--- config.mk ---
export PLATFORM = asap7
export DESIGN_NAME = quad_encoder_gen
export DESIGN_NICKNAME = d
export VERILOG_FILES = /design/src/rtl/quad_encoder_gen.sv
export SDC_FILE = /design/constraint.sdc
export NUM_CORES = 1
export LEC_CHECK = 0
export BUFFER_PORTS_ARGS = -buffer_cell BUFx2_ASAP7_75t_R
export CORE_ASPECT_RATIO = 0.9
export CORE_MARGIN = 1
export CORE_UTILIZATION = 54
export CORNER = WC
export CTS_CLUSTER_SIZE = 8
export DETAILED_ROUTE_END_ITERATION = 10
export HOLD_SLACK_MARGIN = 2.0
export PLACE_DENSITY = 0.75
export SYNTH_ARGS = -nofsm -noshare
export SYNTH_HDL_FRONTEND = slang
export SYNTH_SLANG_ARGS = --single-unit
--- constraint.sdc ---
# times in ps, capacitances in fF
create_clock -name clk -period 430 [get_ports clk]
set_input_delay 86 -clock clk [delete_from_list [all_inputs] [get_ports clk]]
set_output_delay 86 -clock clk [all_outputs]
set_load 2 [all_outputs]
--- src/rtl/quad_encoder_gen.sv ---
// quad_encoder_gen: step requests in, A/B quadrature Gray-code out.
// Ports: clk, rst_n (async, active-low), step_valid/step_dir/step_ready
// handshake, enc_a/enc_b registered phases, busy = ~step_ready,
// position = signed net step count (wraps modulo 2^POS_W).
// Optional build macro QENC_BOUNCE_EN adds an LFSR-driven contact
// bounce window of BOUNCE_LEN clocks on the changing line after each edge.
module quad_encoder_gen #(
    parameter int STEP_DIV   = 4096,
    parameter int BOUNCE_LEN = 512,
    parameter int POS_W      = 16
) (
    input  logic             clk,
    input  logic             rst_n,
    input  logic             step_valid,
    input  logic             step_dir,
    output logic             step_ready,
    output logic             enc_a,
    output logic             enc_b,
    output logic             busy,
    output logic [POS_W-1:0] position
);

    localparam int CNT_W = (STEP_DIV > 2) ? $clog2(STEP_DIV) : 1;
    localparam logic [CNT_W-1:0] CNT_LOAD = CNT_W'(STEP_DIV - 2);

    if (STEP_DIV < 2) begin : g_bad_div
        $error("STEP_DIV must be >= 2");
    end
    if (BOUNCE_LEN < 1 || BOUNCE_LEN >= STEP_DIV) begin : g_bad_bounce
        $error("BOUNCE_LEN must be in [1, STEP_DIV)");
    end

    typedef enum logic {
        IDLE,
        SETTLE
    } state_t;

    state_t           state_q, state_d;
    logic [CNT_W-1:0] cnt_q, cnt_d;
    logic             accept;
    logic [1:0]       ph_q, ph_d;
    logic [POS_W-1:0] pos_q;
    logic [1:0]       enc_q;

    // Phase index 0..3 maps to {a,b} = 00,10,11,01 (CW order).
    function automatic logic [1:0] gray(input logic [1:0] p);
        return {p[1] ^ p[0], p[1]};
    endfunction

    always_ff @(posedge clk or negedge rst_n) begin
        if (!rst_n) begin
            state_q <= IDLE;
            cnt_q   <= '0;
        end else begin
            state_q <= state_d;
            cnt_q   <= cnt_d;
        end
    end

    always_comb begin
        state_d = state_q;
        cnt_d   = cnt_q;
        accept  = 1'b0;
        unique case (state_q)
            IDLE: begin
                if (step_valid) begin
                    accept  = 1'b1;
                    state_d = SETTLE;
                    cnt_d   = CNT_LOAD;
                end
            end
            SETTLE: begin
                if (cnt_q == '0) begin
                    state_d = IDLE;
                end else begin
                    cnt_d = cnt_q - 1'b1;
                end
            end
            default: state_d = IDLE;
        endcase
    end

    // Reversal simply walks the index the other way.
    assign ph_d = step_dir ? ph_q + 2'd1 : ph_q - 2'd1;

    always_ff @(posedge clk or negedge rst_n) begin
        if (!rst_n) begin
            ph_q  <= '0;
            pos_q <= '0;
        end else if (accept) begin
            ph_q  <= ph_d;
            pos_q <= pos_q + (step_dir ? POS_W'(1) : {POS_W{1'b1}});
        end
    end

`ifdef QENC_BOUNCE_EN
    localparam int BCNT_W = $clog2(BOUNCE_LEN + 1);
    localparam logic [BCNT_W-1:0] BCNT_LOAD = BCNT_W'(BOUNCE_LEN - 1);

    logic [15:0]       lfsr_q;
    logic [BCNT_W-1:0] bcnt_q;
    logic [1:0]        old_q;

    // Fibonacci x^16+x^14+x^13+x^11+1, right-shifting, output bit 0.
    always_ff @(posedge clk or negedge rst_n) begin
        if (!rst_n) begin
            lfsr_q <= 16'hACE1;
        end else begin
            lfsr_q <= {lfsr_q[0] ^ lfsr_q[2] ^ lfsr_q[3] ^ lfsr_q[5],
                       lfsr_q[15:1]};
        end
    end

    // Old and new codes differ in one bit only, so muxing the whole
    // pair chatters the changing line and leaves the other one steady.
    always_ff @(posedge clk or negedge rst_n) begin
        if (!rst_n) begin
            enc_q  <= '0;
            old_q  <= '0;
            bcnt_q <= '0;
        end else if (accept) begin
            enc_q  <= gray(ph_d);
            old_q  <= gray(ph_q);
            bcnt_q <= BCNT_LOAD;
        end else if (bcnt_q != '0) begin
            enc_q  <= lfsr_q[0] ? gray(ph_q) : old_q;
            bcnt_q <= bcnt_q - 1'b1;
        end else begin
            enc_q <= gray(ph_q);
        end
    end
`else
    always_ff @(posedge clk or negedge rst_n) begin
        if (!rst_n) begin
            enc_q <= '0;
        end else if (accept) begin
            enc_q <= gray(ph_d);
        end
    end
`endif

    assign enc_a      = enc_q[1];
    assign enc_b      = enc_q[0];
    assign step_ready = (state_q == IDLE);
    assign busy       = ~step_ready;
    assign position   = pos_q;

endmodule

## Word-level counts from Yosys, hierarchy flattened

Cells that the tools add are included.

| storage, ports and cells | value |
|---|---|
| bits in registers | 33 |
| output and inout port bits | 20 |
| input port bits | 4 |
| word-level logic and storage cells | 24 |

| cells by class | value |
|---|---|
| equal/unequal tests | 2 |
| bitwise logic cells | 2 |
| add/subtract/negate cells | 4 |
| muxes and demuxes | 9 |
| reduce and logical (&&, ||, !) cells | 2 |

Operators by type and width:

| operator | number |
|---|---|
| 12-bit two-way mux | 2 |
| 12-bit one-hot mux with 2 select lines | 1 |
| 16-bit adder | 1 |
| 16-bit two-way mux | 1 |
| 12-bit zero test | 1 |
| 12-bit by 1-bit subtractor with 12-bit output, second input constant | 1 |
| 2-bit inequality test, second input constant | 2 |
| 1-bit two-way mux | 3 |
| 2-bit by 1-bit adder with 2-bit output, second input constant | 1 |
| 2-bit two-way mux | 1 |
| 1-bit one-hot mux with 2 select lines | 1 |
| 2-bit AND reduction | 1 |
| 2-bit by 1-bit subtractor with 2-bit output, second input constant | 1 |
| 1-bit inverter | 1 |
| 1-bit bitwise XOR | 1 |

## Depth between registers and ports, before layout

Gate-level depths: netlist (run 1).

| depth | value |
|---|---|
| depth in word-level cells | 3 |
| gate-level depth with buffers | 7 |
| mapped depth without buffers | 7 |

## Worst setup path after synthesis (run 1)

OpenSTA, ideal clock, no wires.

| timing | value |
|---|---|
| path type | register to register |
| start point | register pos_q[1] (netlist: position[1]) |
| end point | register pos_q[12] (netlist: position[12]) |
| buffers on the path | 0 |
| arrival time | 457.1 ps |
| setup time | 39.1 ps |
| period minus slack after synthesis | 496.2 ps |
| stages on the path, launching flop included | 8 |
| data required time | 390.9 ps |
| slack | -66.2 ps |
| path through | DFFASRHQNx1 FAx1 INVx1 OR3x1 OR4x1 OR5x1 AND2x2 XNOR2x1 |

| between the ends | value |
|---|---|
| word-level cells in the longest chain between the ends | 1 |

Ends and longest elaborated chain:

| what | RTL line | RTL |
|---|---|---|
| start: declaration | 42 | `logic [POS_W-1:0] pos_q;` |
| start signal: assignment | 92 | `pos_q <= pos_q + (step_dir ? POS_W'(1) : {POS_W{1'b1}});` |
| 16-bit adder | 92 |  |

No other way between the ends.
A chain may end at the register's enable or synchronous reset.

## Worst setup path in the final report (run 1)

| timing | value |
|---|---|
| start point | register pos_q[0] (netlist: position[0]) |
| end point | register pos_q[8] (netlist: position[8]) |

The elaborated chain is that of the path after synthesis.

==> impl_metrics.tcl, run 1 <==
set metrics [dict create \
    synth_area_per_cell_sq_um 0.140 \
    fin_crit_sh_pct 109 \
    yosysSeqAreaShare_pct 37.1 \
    worst_pin_slew_ps 212 \
    die_h_um 9.39 \
    cp_max_fo 3 \
    p_leak_nw 421 \
    vias 2487 \
    die_area_sq_um 95.8 \
    area_growth_pct 20.6 \
    grt_max_degree 33 \
    fin_crit_ps 468 \
    grt_setup_unrepaired "yes" \
    cts.hold.buffers_added 0 \
    cts.sinks 32 \
    gp_congestion 0.559 \
    cts_buffers 5 \
    dp_slack_ps -35.1 \
    drt-initial-drc-count 44 \
    routed_wl_um 616 \
    antenna_cells 0 \
    path_delay_family "simple AND/OR/NAND/NOR gates" \
    finalNetCount 325 \
    multi_input_area_sq_um 17.6 \
    fmax_ghz 2.14 \
    fillerInstances 336 \
    worst_path_max_delay_cell "DFFASRHQNx1" \
    cp-end-kind "flip-flop" \
    yosysTopAreaCellShare_pct 37.1 \
    max-cap-violations 0 \
    final.setup.tns_ps -219 \
    final-seq-area_sq_um 12.1 \
    drt-vias-per-instance 6.63 \
    drc 0 \
    synth_area_leaders "DFFASRHQNx1 (37%), XNOR2x2 (7.3%), AO21x1 (4.5%)" \
    dpl.hpwl_um 463 \
    ioPinCount 24 \
    violations "setup timing" \
    status "complete, but fails checks" \
    final_cell_mix "BUFx2 (60), DFFASRHQNx1 (32), TIEHIx1 (32), INVx1 (26), AO21x1 (17)" \
    setup_viol 9 \
    crit_chain "FAx1 > INVx1 > OR3x1 > OR4x1 > OR3x1 > AO21x1 > XNOR2x2" \
    slew-limit-headroom_pct 33.8 \
    clkTransAtPathRegs_ps 48 \
    drt-pass1-iter-count 2 \
    synth_cells 234 \
    antenna_left 0 \
    slew_viol_final 0 \
    stdcell_count 375 \
    hold_ws_ps 41.1 \
    placedCellCount 364 \
    synth-seq-cells 32 \
    yosysUniqueCellTypes 42 \
    drive_gt1_share_pct 39.6 \
    grt_first_pass_wirelength_mm 1.02 \
    wl_m2_um 230 \
    mostFrequentLayoutCell "BUFx2" \
    wl_m4_um 66 \
    cts_root_buffer "BUFx2" \
    p_per_area_nw_per_um2 5330 \
    first_global_vias 2258 \
    peakVddDrop_mv 1.92 \
    timing.final.ws_setup_ps -37.8 \
    critPathMaxStageDelay_ps 115 \
    hold_viol_final 0 \
    routedWlPerCell_um 1.64 \
    critical_path_class "flip-flop to flip-flop" \
    core_sq_um 59.4 \
    die_w_um 10.2 \
    critPathRequiredTime_ps 486 \
    synth_ff_type "DFFASRHQNx1" \
    cp.buffers_inverters 1 \
    min_path_type "input port to async pin" \
    clk_path_buf_depth 2 \
    htree_levels 2 \
    syn_area_sq_um 32.7 \
    rows 27 \
    synth_top_area_cell "DFFASRHQNx1" \
    gr-usage-all-layers_pct 8.38 \
    yosysWarnings 1 \
    port_buffers 23 \
    startpoint_type "flip-flop" \
    arrival_ps 524 \
    skew_ps 7.29 \
    wl_m3_um 304 \
    crit_top_cell "OR3x1" \
    utilization_pct 66.4 \
    initial_core_util_pct 55.1 \
    cts_tree "built" \
    synthArstFlopShare_pct 100 \
    grt_remaining_overflow 0 \
    clock_latency_ps 78 \
]
cells in the mapped netlist (5+ instances only):
cell type     n
AND4x1        5
XNOR2x1       7
OR4x1         7
AND3x1       15
OR5x1         7
AND2x2       13
BUFx6f        6
NAND2x1      12
AO21x1       17
XNOR2x2      15
INVx1        26
DFFASRHQNx1  32
OR3x1        11
AOI21x1       5
OA21x2        9
worst paths after layout:
path	start	to	slack, ps	cells past startpoint
min in group clk	step_valid	position[1]	58	3
min reg2reg	position[15]	position[15]	84	1
max in group asynchronous	rst_n	cnt_q[0]	340	1
max	position[0]	position[8]	-38	7
min	rst_n	position[14]	41	1
max reg2reg	position[0]	position[8]	-38	7
flip-flops by register name, indices dropped and copies added, names as in the netlist:
signal,count
position,16
cnt_q,12
enc_q,2
ph_q,1
state_q,1
logic make-up after synthesis:
group / count (synthesis) / share of synthesized area, %
simple gates: 89 / 26.3
compound gates: 45 / 15.4
buf+inv: 43 / 8.91
flops: 32 / 37.1
xor+xnor: 23 / 11.6
fa+ha+maj: 1 / 0.624
other cells: 1 / 0.134
power by group:
part,switching (mW),internal [mW],total [mW]
registers,0.00996,0.0759,0.0860
clock network,0.0243,0.0194,0.0437
logic,0.0377,0.0425,0.0805
area by class of cell:
type / count / share of cell area [%]
clock buffer: 7 / 1.63
tap: 54 / 3.99
tie: 32 / 3.55
multi-input combinational: 158 / 44.7
clock inverter: 1 / 0.185
timing repair buffer: 62 / 11.9
sequential: 32 / 30.7
inverter: 29 / 3.32
routing by layer:
metal / GRT usage, % / share of wire [%]
M6: 0 / 0
M4: 2.75 / 11
M3: 16.0 / 49
M5: 2.22 / 2.4
M7: 0 / 0
M2: 20.2 / 37
what timing repair did:
item	4_1_cts	5_1_grt
resized for setup	3	0
setup endpoints to repair	10	10
pin swaps	7	2
setup buffers	2	1
through the flow:
| stage | total power, mW | cell area [sq um] |
|---|---|---|
| CTS | 0.210 | 39.4 |
| global route | 0.217 | 39.5 |
| global placement | 0.164 | 38.4 |
| detailed placement | 0.166 | 38.4 |
| finish | 0.210 | 39.5 |
| floorplan | 0.147 | 34.1 |
Note: power is estimated with default switching activity, not from simulation.
==> inputs of run 2 (changes only) <==
--- a/config.mk
+++ b/config.mk
@@ -5,7 +5,7 @@
 export SDC_FILE = /design/constraint.sdc
 export NUM_CORES = 1
 export LEC_CHECK = 0
-export BUFFER_PORTS_ARGS = -buffer_cell BUFx2_ASAP7_75t_R
+export BUFFER_PORTS_ARGS = -buffer_cell BUFx4_ASAP7_75t_R
 export CORE_ASPECT_RATIO = 0.9
 export CORE_MARGIN = 1
 export CORE_UTILIZATION = 54
==> impl_metrics.tcl, run 2 (synthesis gave the netlist of run 1 again) <==
set metrics [dict create \
    status "complete, but fails checks" \
    violations "setup timing" \
    clkTransAtPathRegs_ps 48 \
    arrival_ps 507 \
    antenna_left 0 \
    fmax_ghz 2.19 \
    grt_remaining_overflow 0 \
    peakVddDrop_mv 1.52 \
    die_area_sq_um 95.8 \
    cts.sinks 32 \
    core_sq_um 59.4 \
    port_buffers 23 \
    slew-limit-headroom_pct 63.2 \
    min_path_type "input port to async pin" \
    largest_register_ffs 16 \
    final_cell_mix "BUFx2 (37), DFFASRHQNx1 (32), TIEHIx1 (32), INVx1 (26), BUFx4 (23)" \
    critical_path_class "flip-flop to flip-flop" \
    crit_chain "FAx1 > INVx1 > BUFx3 > OA31x2 > AO21x1 > OR3x1 > AO21x1 > XNOR2x2" \
    use_m3_pct 17.3 \
    initial_core_util_pct 55.1 \
    drt-initial-drc-count 38 \
    max-cap-violations 0 \
    timing.final.ws_setup_ps -27.5 \
    grt_max_degree 33 \
    hold_ws_ps 20.1 \
    drt-vias-per-instance 6.56 \
    crit_top_cell "AO21x1" \
    critPathMaxStageDelay_ps 115 \
    routed_wl_um 620 \
    slew_viol_final 0 \
    path_delay_family "flip-flops" \
    drt-pass1-iter-count 4 \
    final.setup.tns_ps -178 \
    fin_crit_sh_pct 106 \
    vias 2454 \
    first_global_vias 2290 \
    cts_tree "built" \
    p_per_area_nw_per_um2 5300 \
    routedWlPerCell_um 1.66 \
    cts_root_buffer "BUFx2" \
    p_leak_nw 444 \
    htree_levels 2 \
    setup_viol 10 \
    clk_path_buf_depth 2 \
    grt_setup_unrepaired "yes" \
    area_growth_pct 22.4 \
    rows 27 \
    worst_path_max_delay_cell "DFFASRHQNx1" \
    m4_usage_pct 2.62 \
    drive_gt1_share_pct 39.4 \
    gr-usage-all-layers_pct 8.59 \
    ioPinCount 24 \
    skew_ps 7.80 \
    hold_viol_final 0 \
    gp_congestion 0.544 \
    grt_use_m2_pct 19.9 \
    die_w_um 10.2 \
    clock_latency_ps 78 \
    cp.buffers_inverters 2 \
    grt_first_pass_wirelength_mm 1.04 \
    startpoint_type "flip-flop" \
    worst_pin_slew_ps 118 \
    drc 0 \
    critPathRequiredTime_ps 480 \
    cp-end-kind "flip-flop" \
    fin_crit_ps 457 \
    busiest_layer "M2" \
    antenna_cells 0 \
    cp_max_fo 3 \
    finalNetCount 324 \
    cts_buffers 5 \
    die_h_um 9.39 \
    mostFrequentLayoutCell "BUFx2" \
    dpl.hpwl_um 462 \
]
[run 2: worst paths after layout]
path / slack, ps / from / end / depth (start not counted)
max in group asynchronous: 369 / rst_n / cnt_q[1] / 1
worst min register to register: 86 / position[15] / position[15] / 1
min in group clk: 68 / step_valid / position[1] / 3
worst max-delay path: -27 / position[1] / position[10] / 8
worst min-delay path: 20 / rst_n / position[15] / 1
worst max register to register: -27 / position[1] / position[10] / 8
[run 2: worst register-to-register path, delay by kind of cell (launching register included)]
family | cells | stage delay, ps
AND/OR/NAND/NOR | 1 | 44
flip-flops | 1 | 115
XOR/XNOR | 1 | 43
adder cells (fa/ha/maj) | 1 | 50
AO/OA/AOI/OAI | 3 | 113
buffers and inverters | 2 | 65
[run 2: through the flow]
| step | area, sq um | util (%) | cells | power, mW | worst slack, ps |
|---|---|---|---|---|---|
| after detailed placement | 39.2 | 65.9 | 365 | 0.169 | -34.6 |
| after global placement | 39.2 | 65.9 | 365 | 0.167 | -31.0 |
| final | 40.1 | 67.4 | 374 | 0.212 | -27.5 |
| after CTS | 40.1 | 67.4 | 374 | 0.213 | -28.7 |
| after global routing | 40.1 | 67.4 | 374 | 0.219 | -44.6 |
| after floorplan | 34.1 | - | 265 | 0.147 | -58.2 |
[run 2: area by class of cell]
cell class,instances,area [sq um]
multi-input cells,158,17.6
tie cells,32,1.40
well taps,54,1.57
inverters,29,1.31
clock inverters,1,0.0729
repair buffers,61,5.28
fillers,327,19.4
clock buffers,7,0.642
flip-flops and latches,32,12.1
[run 2: repair_timing]
item	CTS	global route
hold buffers	0	0
setup buffers	1	0
hold endpoints to repair	0	0
setup endpoints to repair	10	10
pin swaps	16	3
resized for setup	4	0
[run 2: report_power, final]
| group | leakage, nW | switching, mW | internal, mW |
|---|---|---|---|
| clock | 11.0 | 0.0241 | 0.0194 |
| combinational | 349 | 0.0376 | 0.0446 |
| sequential | 84.0 | 0.00999 | 0.0759 |
[run 2: per-layer routing]
metal,vias to the layer above,wire length (um)
M7,-,0
M6,0,0
M2,1356,227
M3,149,316
M4,20,63
M1,929,-
M5,0,12
==> inputs of run 3 (changes only) <==
--- a/config.mk
+++ b/config.mk
@@ -13,7 +13,7 @@
 export CTS_CLUSTER_SIZE = 8
 export DETAILED_ROUTE_END_ITERATION = 10
 export HOLD_SLACK_MARGIN = 2.0
-export PLACE_DENSITY = 0.75
+export PLACE_DENSITY = 0.87
 export SYNTH_ARGS = -nofsm -noshare
 export SYNTH_HDL_FRONTEND = slang
 export SYNTH_SLANG_ARGS = --single-unit
==> impl_metrics.tcl, run 3 (synthesis gave the netlist of run 1 again) <==
set metrics [dict create \
    violations "setup timing" \
    skew_ps 8.87 \
    final_cell_mix "DFFASRHQNx1 (32), TIEHIx1 (32), BUFx2 (30), INVx1 (26), BUFx4 (23)" \
    worst_path_max_delay_cell "DFFASRHQNx1" \
    critical_path_class "flip-flop to flip-flop" \
    finalNetCount 324 \
    drc 0 \
    drt-vias-per-instance 6.44 \
    vias 2409 \
    fmax_ghz 2.15 \
    initial_core_util_pct 55.1 \
    crit_chain "FAx1 > INVx1 > BUFx3 > OA31x2 > AO21x1 > OR3x1 > AO21x1 > XNOR2x2" \
    fin_crit_sh_pct 108 \
    cts.sinks 32 \
    final_design_area_no_fill_sq_um 40.2 \
    max-cap-violations 0 \
    utilization_pct 67.5 \
    gr-usage-all-layers_pct 8.38 \
    slew-limit-headroom_pct 63.8 \
    placedCellCount 363 \
    htree_levels 2 \
    first_global_vias 2212 \
    hold_ws_ps 18.1 \
    place_area_sq_um 39.1 \
    largest_register_ffs 16 \
    gp_congestion 0.569 \
    cts_root_buffer "BUFx2" \
    dp_slack_ps -37.3 \
    die_area_sq_um 95.8 \
    die_h_um 9.39 \
    status "complete, but fails checks" \
    antenna_cells 0 \
    clk_path_buf_depth 2 \
    critPathMaxStageDelay_ps 118 \
    crit_top_cell "AO21x1" \
    peakVddDrop_mv 2.19 \
    stdcell_count 374 \
    routed_wl_um 609 \
    drive_gt1_share_pct 39.4 \
    timing.final.ws_setup_ps -34.2 \
    cp-end-kind "flip-flop" \
    hold_viol_final 0 \
    ioPinCount 24 \
    antenna_left 0 \
    core_sq_um 59.4 \
    startpoint_type "flip-flop" \
    cp_max_fo 3 \
    port_buffers 23 \
    grt_first_pass_wirelength_mm 1.02 \
    slew_viol_final 0 \
    p_leak_nw 446 \
    dpl.hpwl_um 461 \
    grt_max_degree 33 \
    grt_setup_unrepaired "yes" \
    final-seq-area_sq_um 12.1 \
    clkTransAtPathRegs_ps 54 \
    rows 27 \
    min_path_type "input port to async pin" \
    die_w_um 10.2 \
    drt-pass1-iter-count 3 \
    grt_remaining_overflow 0 \
    critPathRequiredTime_ps 489 \
    setup_viol 10 \
    drt-initial-drc-count 49 \
    arrival_ps 523 \
    fin_crit_ps 464 \
    clock_latency_ps 78 \
    area_growth_pct 22.7 \
    p_per_area_nw_per_um2 5350 \
    routedWlPerCell_um 1.63 \
    cts_tree "built" \
    cts_buffers 5 \
    multi_input_area_sq_um 17.6 \
    worst_pin_slew_ps 116 \
    cts.hold.buffers_added 0 \
    fillerInstances 313 \
]
run 3: layout make-up:
class | instances | share of cell area (%)
Clock buffer | 6 | 1.42
Timing Repair Buffer | 61 | 13.4
Tie cell | 32 | 3.49
Multi-Input combinational cell | 158 | 43.9
Sequential cell | 32 | 30.2
Inverter | 29 | 3.27
Tap cell | 54 | 3.92
Clock inverter | 2 | 0.399
run 3: power by group:
group          switching (mW)  total (mW)  leakage (nW)  internal (mW)
Combinational          0.0381      0.0848           350         0.0463
Clock                  0.0254      0.0441          11.4         0.0187
Sequential             0.0101      0.0861          84.0         0.0759
run 3: path summary, 6_finish.rpt:
path                       slack, ps           end          from  cells past startpoint
hold reg to reg                   84  position[15]  position[15]                      1
min in group clk                  68   position[1]    step_valid                      3
setup / recovery                 -34  position[10]   position[0]                      8
max in group asynchronous        369      cnt_q[3]         rst_n                      1
setup reg to reg                 -34  position[10]   position[0]                      8
hold / removal                    18  position[13]         rst_n                      1
run 3: worst max-delay path: cells and delay by family, from the launching register on:
| kind | cells | cell delay (ps) |
|---|---|---|
| buffers and inverters | 2 | 66 |
| XOR/XNOR | 1 | 43 |
| adder cells (fa/ha/maj) | 1 | 57 |
| flip-flops | 1 | 118 |
| AND/OR/NAND/NOR | 1 | 46 |
| AO/OA/AOI/OAI | 3 | 114 |
run 3: per-stage QoR:
stage | power [mW] | setup TNS (ps)
5_1_grt | 0.222 | -362
3_5_place_dp | 0.169 | -226
3_3_place_gp | 0.168 | -175
2_1_floorplan | 0.147 | -192
4_1_cts | 0.215 | -196
6_report | 0.215 | -210
run 3: per-layer routing:
| layer | vias up | global-route usage (%) | wire [um] |
|---|---|---|---|
| M1 | 929 | - | - |
| M2 | 1310 | 20.5 | 231 |
| M3 | 154 | 16.2 | 301 |
| M4 | 16 | 2.35 | 64 |
| M5 | 0 | 1.96 | 12 |
| M6 | 0 | 0 | 0 |
| M7 | - | 0 | 0 |
run 3: what timing repair did:
action | CTS | global route
setup buffers | 3 | 2
pin swaps | 10 | 2
gates resized for setup | 6 | 1
endpoints found under the setup margin | 10 | 11
